`src/rtl/io_port_bank_pkg.sv`:
```
// Shared types and limits for the Z80 I/O port register bank.
//   IO_PORTS_MAX : upper bound on the number of ports in one bank.
//   io_state_t   : I/O-cycle FSM state (S_IDLE waits for a cycle, S_HOLD waits for IOREQ to end).
//   io_addr_t    : 16-bit Z80 I/O address.
package io_port_bank_pkg;

  localparam int IO_PORTS_MAX = 16;

  typedef enum logic {
    S_IDLE = 1'b0,
    S_HOLD = 1'b1
  } io_state_t;

  typedef logic [15:0] io_addr_t;

endpackage

```
`src/rtl/io_port_bank_match.sv`:
```
// Combinational address decoder for the I/O port bank.
// Ports:
//   a_i         in  16         CPU I/O address
//   port_en_i   in  NUM_PORTS  per-port decode enable
//   match_o     out NUM_PORTS  port i is enabled and its masked address compares equal
//   hit_o       out 1          at least one port matched
//   first_idx_o out 4          lowest matching port index (0 when nothing matched)
//   multi_hit_o out 1          more than one port matched (aliased decode)
module io_port_match
  import io_port_bank_pkg::*;
#(
  parameter int       NUM_PORTS              = 8,
  parameter io_addr_t ADDR_MATCH [NUM_PORTS] = '{default: 16'h0000},
  parameter io_addr_t ADDR_MASK  [NUM_PORTS] = '{default: 16'hFFFF}
) (
  input  logic [15:0]          a_i,
  input  logic [NUM_PORTS-1:0] port_en_i,
  output logic [NUM_PORTS-1:0] match_o,
  output logic                 hit_o,
  output logic [3:0]           first_idx_o,
  output logic                 multi_hit_o
);

  // A mask bit of 1 means the address bit takes part in the compare.
  for (genvar i = 0; i < NUM_PORTS; i++) begin : g_cmp
    assign match_o[i] = port_en_i[i] && (((a_i ^ ADDR_MATCH[i]) & ADDR_MASK[i]) == 16'h0000);
  end

  assign hit_o       = |match_o;
  assign multi_hit_o = ($countones(match_o) > 1);

  // Lowest index wins so the read mux has a fixed priority.
  always_comb begin
    logic found;
    found       = 1'b0;
    first_idx_o = 4'd0;
    for (int i = 0; i < NUM_PORTS; i++) begin
      if (match_o[i] && !found) begin
        first_idx_o = 4'(i);
        found       = 1'b1;
      end
    end
  end

endmodule

```
`src/rtl/io_port_bank.sv`:
```
// Parametrised Z80 I/O port register bank.
// Each port has an address/mask decode, an enable, an optional write-once lock bit with a
// per-port override, and either register readback or an external read source. An I/O-cycle
// FSM commits exactly one write per IOREQ cycle however long WR is held.
// Ports:
//   clk28        in  1                 system clock
//   rst          in  1                 synchronous active-high reset
//   bus_a        in  16                CPU address (synchronised to clk28)
//   bus_d        in  8                 CPU write data
//   bus_rd       in  1                 read strobe
//   bus_wr       in  1                 write strobe
//   bus_ioreq    in  1                 I/O request
//   port_en      in  NUM_PORTS         per-port decode enable
//   lock_ovr     in  NUM_PORTS         ignore the lock of port i (and allow the write to clear it)
//   ext_rd_data  in  NUM_PORTS*8       read source for ports without readback
//   port_q       out NUM_PORTS*DATA_W  current register values, port i at [i*DATA_W +: DATA_W]
//   port_wstb    out NUM_PORTS         1-cycle pulse in the cycle port_q[i] takes a new value
//   port_locked  out NUM_PORTS         lock state
//   d_out        out 8                 registered read data (holds when nothing is read)
//   d_out_active out 1                 registered read-valid
//   rd_conflict  out 1                 1-cycle pulse: a read hit more than one enabled port
//   dbg_state    out 1                 FSM state (0 = S_IDLE, 1 = S_HOLD)
module io_port_bank
  import io_port_bank_pkg::*;
#(
  parameter int          NUM_PORTS              = 8,
  parameter int          DATA_W                 = 8,
  parameter io_addr_t    ADDR_MATCH [NUM_PORTS] = '{16'h00FE, 16'h7FFD, 16'h1FFD, 16'hDFFD,
                                                    16'hFF10, 16'hFF20, 16'hFF30, 16'hFF40},
  parameter io_addr_t    ADDR_MASK  [NUM_PORTS] = '{16'h0001, 16'h8002, 16'hF002, 16'hF002,
                                                    16'hFFFF, 16'hFFFF, 16'hFFFF, 16'hFFFF},
  parameter logic [DATA_W-1:0] RESET_VAL [NUM_PORTS] = '{default: '0},
  parameter int          LOCK_BIT   [NUM_PORTS] = '{default: -1},
  parameter logic [NUM_PORTS-1:0] READBACK      = '0
) (
  input  logic                        clk28,
  input  logic                        rst,
  input  logic [15:0]                 bus_a,
  input  logic [7:0]                  bus_d,
  input  logic                        bus_rd,
  input  logic                        bus_wr,
  input  logic                        bus_ioreq,
  input  logic [NUM_PORTS-1:0]        port_en,
  input  logic [NUM_PORTS-1:0]        lock_ovr,
  input  logic [NUM_PORTS*8-1:0]      ext_rd_data,
  output logic [NUM_PORTS*DATA_W-1:0] port_q,
  output logic [NUM_PORTS-1:0]        port_wstb,
  output logic [NUM_PORTS-1:0]        port_locked,
  output logic [7:0]                  d_out,
  output logic                        d_out_active,
  output logic                        rd_conflict,
  output logic                        dbg_state
);

  io_state_t            state_q;
  logic [DATA_W-1:0]    port_reg_q [NUM_PORTS];
  logic [NUM_PORTS-1:0] locked_q;
  logic [NUM_PORTS-1:0] wstb_q;
  logic [7:0]           d_out_q;
  logic                 d_out_active_q;
  logic                 rd_conflict_q;

  logic [NUM_PORTS-1:0] match;
  logic                 hit;
  logic                 multi_hit;
  logic [3:0]           first_idx;

  io_port_match #(
    .NUM_PORTS  (NUM_PORTS),
    .ADDR_MATCH (ADDR_MATCH),
    .ADDR_MASK  (ADDR_MASK)
  ) u_match (
    .a_i         (bus_a),
    .port_en_i   (port_en),
    .match_o     (match),
    .hit_o       (hit),
    .first_idx_o (first_idx),
    .multi_hit_o (multi_hit)
  );

  // Write wins when RD and WR are both asserted, so a read cycle requires WR low.
  logic wr_cycle;
  logic rd_cycle;
  logic commit_edge;
  assign wr_cycle    = bus_ioreq && bus_wr;
  assign rd_cycle    = bus_ioreq && bus_rd && !bus_wr;
  assign commit_edge = (state_q == S_IDLE) && wr_cycle;

  logic [NUM_PORTS-1:0] commit;
  logic [NUM_PORTS-1:0] lock_d;

  for (genvar i = 0; i < NUM_PORTS; i++) begin : g_port
    assign commit[i] = commit_edge && match[i] && (!locked_q[i] || lock_ovr[i]);

    // The new lock state is simply the lock bit of the written data: an unlocked port written
    // with the bit clear stays unlocked, and an override write can clear an existing lock.
    if (LOCK_BIT[i] >= 0) begin : g_lock
      localparam logic [2:0] LB = 3'(LOCK_BIT[i]);
      assign lock_d[i] = bus_d[LB];
    end else begin : g_nolock
      assign lock_d[i] = 1'b0;
    end

    assign port_q[i*DATA_W +: DATA_W] = port_reg_q[i];
  end

  // Per-port read data, zero-extended onto the 8-bit bus. Sized to the maximum bank so the
  // 4-bit priority index always addresses a valid entry.
  logic [7:0] rd_src [IO_PORTS_MAX];
  always_comb begin
    for (int k = 0; k < IO_PORTS_MAX; k++) begin
      rd_src[k] = 8'h00;
    end
    for (int k = 0; k < NUM_PORTS; k++) begin
      if (READBACK[k]) begin
        rd_src[k][DATA_W-1:0] = port_reg_q[k];
      end else begin
        rd_src[k] = ext_rd_data[k*8 +: 8];
      end
    end
  end

  // Reset lands in S_HOLD so an IOREQ cycle already in progress at reset release is ignored.
  always_ff @(posedge clk28) begin
    if (rst) begin
      state_q <= S_HOLD;
      for (int k = 0; k < NUM_PORTS; k++) begin
        port_reg_q[k] <= RESET_VAL[k];
      end
      locked_q       <= '0;
      wstb_q         <= '0;
      d_out_q        <= 8'hFF;
      d_out_active_q <= 1'b0;
      rd_conflict_q  <= 1'b0;
    end else begin
      case (state_q)
        S_IDLE: if (bus_ioreq && (bus_wr || bus_rd)) state_q <= S_HOLD;
        S_HOLD: if (!bus_ioreq) state_q <= S_IDLE;
      endcase

      for (int k = 0; k < NUM_PORTS; k++) begin
        if (commit[k]) begin
          port_reg_q[k] <= bus_d[DATA_W-1:0];
        end
      end
      locked_q <= (locked_q & ~commit) | (lock_d & commit);
      wstb_q   <= commit;

      // Read output is refreshed every cycle RD is held; only the conflict flag is one-shot.
      d_out_active_q <= rd_cycle && hit;
      if (rd_cycle && hit) begin
        d_out_q <= rd_src[first_idx];
      end
      rd_conflict_q <= (state_q == S_IDLE) && rd_cycle && multi_hit;
    end
  end

  assign port_wstb    = wstb_q;
  assign port_locked  = locked_q;
  assign d_out        = d_out_q;
  assign d_out_active = d_out_active_q;
  assign rd_conflict  = rd_conflict_q;
  assign dbg_state    = state_q;

endmodule
```
`config.mk`:
```
export PLATFORM = asap7
export DESIGN_NAME = io_port_bank
export DESIGN_NICKNAME = d
export VERILOG_FILES = /design/src/rtl/io_port_bank_pkg.sv /design/src/rtl/io_port_bank_match.sv /design/src/rtl/io_port_bank.sv
export SDC_FILE = /design/constraint.sdc
export NUM_CORES = 1
export LEC_CHECK = 0
export BUFFER_PORTS_ARGS = -buffer_cell BUFx2_ASAP7_75t_R
export CAP_MARGIN = 20
export CORE_ASPECT_RATIO = 1.2
export CORE_MARGIN = 1.2
export CORE_UTILIZATION = 30
export CORNER = BC
export CTS_CLUSTER_DIAMETER = 8
export DETAILED_ROUTE_END_ITERATION = 8
export GPL_TIMING_DRIVEN = 0
export SETUP_SLACK_MARGIN = 40.0
export SYNTH_ARGS = -nofsm -noshare
export SYNTH_HDL_FRONTEND = slang
export SYNTH_SLANG_ARGS = --single-unit
export TNS_END_PERCENT = 30
```
`constraint.sdc`:
```
# times in ps, capacitances in fF
create_clock -name clk28 -period 540 [get_ports clk28]
set_input_delay 81 -clock clk28 [delete_from_list [all_inputs] [get_ports clk28]]
set_output_delay 81 -clock clk28 [all_outputs]
set_load 5 [all_outputs]
```
==> impl_results.md, run 1 <==
* Seq/Total Area, Yosys at between 30% and 40%
* Final std cell area, no fill at 95.3 um2
* GR Util M2 at 16.7%
* Crit path max fanout at 10
* Fraction of layout cells with a size suffix above 1 at 45.4%
* Area growth syn-to-layout at 27.2%
* Worst EP required at 581 ps
* Routed Antenna Nets at 0
* Mapped Area at 74.9 um2
* GRT Resource Usage Total at under 10%
* DRT Pass-1 Iters at 4
* DR iter-0 viols at 141
* NumNets Final at between 900 and 1000
* Setup bufs post-CTS at 0
* Cells on worst reg2reg path at 6
* Min Tclk post-route at 249 ps
* Post-CTS Resized at 0
* CORE AREA at 244 um2
* Setup tns final at 0 ps
* PwrDens at approximately 5600 nW/um2
* Gr busiest metal: M2
* Vias at 6246
* Largest net degree at the start of global routing at 17
* Worst R2R Setup Slack at 323 ps
* Avg WL per Cell at 2.36 um
* Leakage at 0.0599 uW
* Yosys top cell by area: DFFHQNx1
* Die ar. at between 300 and 400 um2
* Crit path launch type: primary input
* Final Hold Vio Count at 0
* FMAX at 4.01 GHz
* Fraction of registers with async set/reset at 0%
* GR Overflow Total at 0
* Detailed Place HPWL at between 1500 and 2000 um
* M4 Use GR at 2.95%
* Critical setup path kind: primary input to register
* Gate power share at 14.3%
* Post-route DRC at 0
* Slew headroom at between 80 and 90%
* Post-route clock period utilization at 46.1%
* End of the critical path: d_out[0]$_SDFFE_PP1P_
* Number of top-level pins at 200
* Fill cell count at about 1300
* Sequential Power Share at approximately 48%
* CTS Hold Bufs at 0
* CTS tree: built
* Number of core rows at 63
* Int Pwr at about 390 uW
* Synthesized Nets at between 700 and 800
* Clock power share at 38.0%
* Area of the multi-input gates at 38.5 um2
* Total CTS buffers at 9
* Worst Skew at a little over 4 ps
* First-pass GRT wire length at 3250 um
* Ys Warns at 1
* Worst VDD drop at 1710 uV
* Post-synth top cells: 135 x INVx1, 91 x DFFHQNx1, 71 x OA211x2
* Min-Delay Path Class: register to register
* Clk sinks at slightly above 90
* Cells after synthesis at between 600 and 700
* Top cells by area, synth: DFFHQNx1 35%, OA211x2 11%, INVx1 7.9%
* Routed vias/inst at 6.61
* Final setup fails at 0
* Sw power at 143 uW
* H-tree depth at 3
* Synth Area per Inst at 0.123 um2
* Gpl congestion at 0.535
* Worst skew pair latency at 50 ps
* Vias in the first global route at about 6000
* Post-synth top flop: DFFHQNx1
* Synth unique cells at 37
* Outcome: completed
* Max cap viols at 0
* Hold path start: port_locked[0]$_SDFF_PP0_
* Fin. max-slew vios at 0
* Port Buffer Count at 196
* Sw frac at 26.7%
* CTS root buf: BUFx4
* Placed cell area at just over 90 um2
* Count leader, synth: INVx1
* CP startpoint: bus_a[14]
* Number of diodes at 0
* Starting Density at 30.7%
* Detailed Route WL at roughly 2200 um
* Reg-to-reg endpoint: port_reg_q[1][10]$_SDFFCE_PN0P_
* CP endpoint kind: register
* WP data arrival at 291 ps
* M3 Use GR at 15.1%
* Die width at ~17 um
* Fin util at 39.0%
* Die height at 19.7 um
* Worst-Margin Slew at 55.0 ps
* Clock Pin Slew Worst Setup and Hold Paths at 21 ps
* Min-Delay Path Depth at 2
* Clk buf depth at 2
* Top-area cell type share of the netlist area at 35.4%
* Worst reg2reg path startpoint: dbg_state$_SDFF_PP1_
* RSZ-0062 raised after global routing: no
* Storage element area at 26.5 um2
* FF+latch count, synth at around 90
-- routing by layer --
metal	share of wire, %	wire length [um]
M2	37	829
M3	45	1000
M4	8.5	190
M5	9.4	210
M6	0	0
M7	0	0
-- state kept, by name, indices dropped and copies added, names as in the netlist --
signal and cells:
d_out 8, rd_conflict 1, port_locked 8, dbg_state 1, port_reg_q 64, d_out_active 1
port_wstb 8
-- area by class of cell --
cell class	instances	share of cell area, %
multi-input combinational	336	40.4
tap	126	3.86
clock buffer	13	2.13
sequential	91	27.9
clock inverter	3	0.383
timing repair buffer	196	15.0
inverter	137	6.32
buffer	43	4.01
-- cell families (layout without fill, tap and decap cells) --
group	Yosys count	in the layout	synth area share, %
buffers and inverters	180	392	13.1
flip-flops	91	91	35.4
AO/OA/AOI/OAI	214	214	35.6
AND/OR/NAND/NOR	122	122	15.9
-- worst max-delay path, stage by stage --
cell and delay [ps]:
BUFx2 18, AND3x1 20, AND4x1 32, OA21x2 23, BUFx3 22, BUFx3 27, AOI211x1 12, AO21x1 21
AOI22x1 11, AO31x2 17
-- stage by stage --
step	hold slack (ps)	std cells	power (uW)	setup WS [ps]
final	44.1	945	535	291
after global placement	43.3	929	342	236
after global routing	41.9	945	548	287
after detailed placement	43.6	929	343	236
after floorplan	43.4	607	311	263
after CTS	43.6	945	538	294
-- layout by cell type, fill, tap and decap left out, drive strengths merged --
cell type,n
AND2,10
AND3,22
AND4,11
AND5,3
AO21,66
AO211,4
AO22,1
AO31,8
AO32,2
AOI21,1
AOI211,28
AOI22,8
BUF,252
DFFHQN,91
INV,140
NAND2,44
NAND3,3
NOR2,13
NOR3,1
OA21,7
OA211,71
OA22,7
OA31,2
OAI21,9
OR2,1
OR3,6
OR4,3
OR5,5
-- power groups by stage --
stage          Combinational [uW]  Clock [uW]  Sequential (uW)
2_1_floorplan                45.5           0              265
3_5_place_dp                 77.2           0              265
5_1_grt                      80.6         212              255
4_1_cts                      77.3         206              255
3_3_place_gp                 77.0           0              265
6_report                     76.7         203              255
-- how the worst min path moves through the flow --
stage                                      endpoint  slack, ps
after global placement    port_locked[0]$_SDFF_PP0_         43
after global routing           dbg_state$_SDFF_PP1_         42
after CTS                      dbg_state$_SDFF_PP1_         44
after floorplan               d_out[0]$_SDFFE_PP1P_         43
after detailed placement  port_locked[0]$_SDFF_PP0_         44
final                     port_locked[0]$_SDFF_PP0_         44
No activity file was read; power rests on OpenSTA's default activity.
==> run 2: changes to the inputs <==
==> constraint.sdc (replaced) <==
# times in ps, capacitances in fF
create_clock -name clk28 -period 257 [get_ports clk28]
set_input_delay 38.55 -clock clk28 [delete_from_list [all_inputs] [get_ports clk28]]
set_output_delay 38.55 -clock clk28 [all_outputs]
set_load 5 [all_outputs]
==> run 2 against run 1 <==
Non-clock buffer count unchanged. Clock-buffer cell count shrank 1. Die area did not move. Cell count stayed put. Final area grew 1.6%. Critical path type is now register to register.
==> impl_results.md, run 2 (synthesized netlist as in run 1, its figures left out) <==
* Outcome: completed
* Area growth syn-to-layout at 29.3%
* Sw power at between 300 and 400 uW
* M3 Use GR at 15.1%
* GR Overflow Total at 0
* Routed vias/inst at 6.66
* Clock power share at 36.4%
* Setup bufs post-CTS at 0
* Sw frac at approximately 28%
* PwrDens at 11400 nW/um2
* RSZ-0062 raised after global routing: yes
* M4 Use GR at 2.52%
* Setup tns final at 0 ps
* GRT Resource Usage Total at 7.87%
* Die height at around 20 um
* DR iter-0 viols at 118
* Hold_ws at 2.97 ps
* Gr busiest metal: M2
* Worst Skew at 4.41 ps
* CTS tree: built
* Avg WL per Cell at 2.35 um
* Most frequent cells in the layout: 218 x BUFx2, 135 x INVx1, 91 x DFFHQNx1
* Detailed Route WL at 2220 um
* Sequential Power Share at 48.5%
* Detailed Place HPWL at about 1800 um
* Clk buf depth at 2
* NumNets Final at between 900 and 1000
* Number of core rows at 63
* Area of the multi-input gates at around 39 um2
* Slew headroom at 83.7%
* Worst skew pair latency at between 50 and 60 ps
* Worst-Margin Slew at 52.2 ps
* Port Buffer Count at 196
* Int Pwr at 798 uW
* Gpl congestion at roughly 0.55
* Storage element area at 26.5 um2
* GR Util M2 at between 10% and 20%
* Biggest register: port_reg_q
* Leakage at about 0.06 uW
* Final Hold Vio Count at 0
* Crit path launch type: register
* Post-route clock period utilization at between 80% and 90%
* Die width at 16.8 um
* Post-route DRC at 0
* FMAX at 4.73 GHz
* Total CTS buffers at 9
* Die ar. at 332 um2
* Final setup fails at 0
* Fin. max-slew vios at 0
* Critical setup path kind: register to register
* Commonest non-fill, non-tap cell in the layout: BUFx2
* Min-Delay Path Depth at 2
* Min-Delay Path Class: primary input to register
* CORE AREA at 244 um2
* WP data arrival at roughly 260 ps
* Fill cell count at ~1300
* Clock Pin Slew Worst Setup and Hold Paths at around 22 ps
* Gate power share at 15.1%
* Vias at 6293
* CP endpoint kind: register
* Max reg flops at 64
* Number of top-level pins at 200
* Worst VDD drop at around 3400 uV
* Max cap viols at 0
* DRT Pass-1 Iters at 4
* Vias in the first global route at about 6000
* Clk sinks at 91
* First-pass GRT wire length at 3230 um
* Routed Antenna Nets at 0
* H-tree depth at 3
* Fraction of layout cells with a size suffix above 1 at 45.4%
* Cells on worst reg2reg path at 6
* Number of diodes at 0
* CTS root buf: BUFx4
* Starting Density at 30.7%
* Largest net degree at the start of global routing at 18
* Worst EP required at 305 ps
* Crit path max fanout at 10
* Min Tclk post-route at about 210 ps
[run 2: changes by cell type in the layout (fill, tap and decap cells not counted)]
cell,before,now
INVx8,1,0
CKINVDCx8,0,1
BUFx3,11,6
INVx5,1,0
CKINVDCx5p33,0,3
BUFx24,2,1
BUFx4f,4,5
BUFx12f,0,5
BUFx12,0,1
INVx6,1,0
BUFx2,220,218
[run 2: final timing paths]
check                             from                             end  slack, ps
max               dbg_state$_SDFF_PP1_  port_reg_q[1][7]$_SDFFCE_PN0P_         46
min                          bus_ioreq            dbg_state$_SDFF_PP1_          3
max reg2reg       dbg_state$_SDFF_PP1_  port_reg_q[1][7]$_SDFFCE_PN0P_         46
min reg2reg  port_locked[3]$_SDFF_PP0_       port_locked[3]$_SDFF_PP0_         45
[run 2: cell type report]
class / count / share of cell area (%)
Inverter: 137 / 6.22
Tap cell: 126 / 3.80
Clock buffer: 12 / 1.76
Buffer: 43 / 4.94
Sequential cell: 91 / 27.4
Clock inverter: 4 / 1.33
Multi-Input combinational cell: 336 / 39.8
Timing Repair Buffer: 196 / 14.8
[run 2: critical path, cell delays in order (launching register included)]
cell,delay (ps)
DFFHQNx1,46
AND3x1,32
INVx1,17
OR4x1,27
BUFx2,26
BUFx2,30
OA211x2,28
[run 2: per-stage QoR]
step           cells  total power [uW]  setup WS, ps  area (um2)  utilization, %
2_1_floorplan    607               658          29.3        75.8               -
3_3_place_gp     929               724         0.976        93.8            38.4
3_5_place_dp     929               724          1.54        93.8            38.4
4_1_cts          945              1110          42.7        96.8            39.6
5_1_grt          945              1130          39.8        96.8            39.6
6_report         945              1100          45.7        96.8            39.6
[run 2: power by group through the flow]
| stage | Sequential (uW) | Clock [uW] | Combinational [uW] |
|---|---|---|---|
| finish | 536 | 402 | 166 |
| detailed placement | 558 | 0 | 167 |
| global placement | 558 | 0 | 166 |
| CTS | 536 | 407 | 167 |
| floorplan | 557 | 0 | 100 |
| global route | 536 | 421 | 174 |
[run 2: metal layers]
metal	wire, um	part of all wire (%)
M5	179	8.1
M2	844	38
M3	1030	46
M7	0	0
M6	0	0
M4	168	7.6
[run 2: repair_timing]
action	CTS	global route
hold buffers	0	0
resized for setup	0	1
hold endpoints to repair	0	0
setup endpoints to repair	0	8
==> run 3: changes to the inputs <==
==> constraint.sdc (replaced) <==
# times in ps, capacitances in fF
create_clock -name clk28 -period 190 [get_ports clk28]
set_input_delay 28.5 -clock clk28 [delete_from_list [all_inputs] [get_ports clk28]]
set_output_delay 28.5 -clock clk28 [all_outputs]
set_load 5 [all_outputs]
==> run 3 against run 2 <==
First-iteration DRC count grew 4.2%. Sequential cell count is the same. Clock skew shrank 0.66 ps. Setup slack lost 33 ps. Critical endpoint is now d_out[0]$_SDFFE_PP1P_. Largest power group unchanged.
==> impl_results.md, run 3 (synthesized netlist as in run 1, its figures left out) <==
* Clk sinks at 91
* First-pass GRT wire length at 3310 um
* CP endpoint kind: register
* Die height at just under 20 um
* Critical setup path kind: primary input to register
* M3 Use GR at 16.0%
* Crit path launch type: primary input
* Biggest cell delay along the critical path at around 34 ps
* Worst-Margin Slew at 48.6 ps
* Leakage at 0.0688 uW
* Number of top-level pins at 200
* Starting Density at 30.7%
* Final setup fails at 0
* Detailed Route WL at 2280 um
* Slowest CP cell: OR5x1
* Post-route clock period utilization at 93.4%
* Routed Antenna Nets at 0
* Finished Layout Cells at 970
* CTS root buf: BUFx4
* Min Tclk post-route at between 150 and 200 ps
* Avg WL per Cell at ~2.4 um
* Final Hold Vio Count at 0
* Slew headroom at 84.8%
* PwrDens at 14500 nW/um2
* Dpl cells at 929
* WP data arrival at 218 ps
* Total CTS buffers at 9
* CORE AREA at 244 um2
* DRT Pass-1 Iters at 4
* H-tree depth at 3
* Number of diodes at 0
* Biggest register: port_reg_q
* Post-route DRC at 0
* NumNets Final at 949
* Min-Delay Path Class: primary input to register
* Largest net degree at the start of global routing at 18
* Most frequent cells in the layout: 208 x BUFx2, 131 x INVx1, 91 x DFFHQNx1
* GR Util M2 at 16.9%
* Worst skew pair latency at between 40 and 50 ps
* Clk buf depth at 2
* Die ar. at approximately 330 um2
* Worst VDD drop at 4690 uV
* Most frequent cell on the critical path: BUFx6f
* Number of core rows at 63
* Crit path max fanout at 8
* GRT Resource Usage Total at between 8 and 9%
* FMAX at ~5.6 GHz
* CP Cell Sequence: BUFx12f > INVx4 > OR5x1 > OA211x2 > BUFx6f > AO21x2 > BUFx6f > AO21x1 > AOI22x1 > AO31x2
* M4 Use GR at ~2.7%
* Gr busiest metal: M2
* Max cap viols at 0
* Die width at 16.8 um
* DR iter-0 viols at 123
* Crit path max-delay family: compound AO/OA/AOI/OAI gates
* Fin. max-slew vios at 0
* Max reg flops at 64
* Worst EP required at 231 ps
* Fill cell count at 1297
* Pwr Total at about 1500 uW
* Detailed Place HPWL at 1770 um
* GR Overflow Total at 0
* Commonest non-fill, non-tap cell in the layout: BUFx2
* Area growth syn-to-layout at 35.7%
* Routed vias/inst at between 6 and 7
* Gpl congestion at 0.547
* CP Buf/Inv Count at 4
* Vias at roughly 6400
* Vias in the first global route at between 6000 and 7000
* Port Buffer Count at 196
* Worst Skew at 3.76 ps
* RSZ-0062 raised after global routing: yes
* Clock Pin Slew Worst Setup and Hold Paths at 23 ps
* CTS tree: built
* Outcome: completed
* Fraction of layout cells with a size suffix above 1 at 48.5%
-- run 3: layer usage --
| layer | wire, um | share of wire, % |
|---|---|---|
| M3 | 1080 | 47 |
| M2 | 852 | 37 |
| M5 | 186 | 8.2 |
| M6 | 0 | 0 |
| M4 | 162 | 7.1 |
| M7 | 0 | 0 |
-- run 3: layout make-up --
type,count,area (um2),share of cell area [%]
repair buffers,219,17.0,16.7
well taps,126,3.67,3.62
multi-input cells,339,39.5,38.8
clock buffers,10,1.36,1.33
plain buffers,43,6.23,6.13
clock inverters,5,1.18,1.16
inverters,137,6.15,6.06
flip-flops and latches,91,26.5,26.1
-- run 3: power by group --
part | switching (uW) | internal (uW) | total [uW]
clock network | 293 | 211 | 504
logic | 127 | 117 | 244
registers | 2.47 | 722 | 724
total | 423 | 1050 | 1470
-- run 3: stage by stage --
step           instance area [um2]  util, %  setup TNS (ps)  setup WS [ps]  hold slack (ps)
3_5_place_dp                  94.4     38.6           -1293          -54.6             43.9
2_1_floorplan                 76.5        -            -233          -27.6             32.1
4_1_cts                       99.8     40.9               0           12.7             3.41
5_1_grt                        102     41.6               0           11.8             3.17
3_3_place_gp                  94.4     38.6           -1285          -54.1             43.4
6_report                       102     41.6               0           12.5             5.40
-- run 3: worst register-to-register path, stage delays in order (launching register included) --
cell	delay, ps
DFFHQNx1	45
AND3x4	27
INVx4	8
OR5x1	32
BUFx6f	19
BUFx12f	17
OA211x2	23
-- run 3: worst paths after layout --
path,slack [ps],endpoint,startpoint,cells past startpoint
setup / recovery,12,d_out[0]$_SDFFE_PP1P_,bus_a[12],10
hold / removal,5,dbg_state$_SDFF_PP1_,bus_ioreq,3
hold reg to reg,45,port_locked[0]$_SDFF_PP0_,port_locked[0]$_SDFF_PP0_,2
setup reg to reg,20,port_reg_q[1][11]$_SDFFCE_PN0P_,dbg_state$_SDFF_PP1_,6
-- run 3: timing repair --
action,in CTS,in global routing
pin swaps,15,7
cloned,7,3
gates resized for setup,48,19
hold buffers,2,0
setup endpoints to repair,135,168
setup buffers,5,9
hold endpoints to repair,6,0
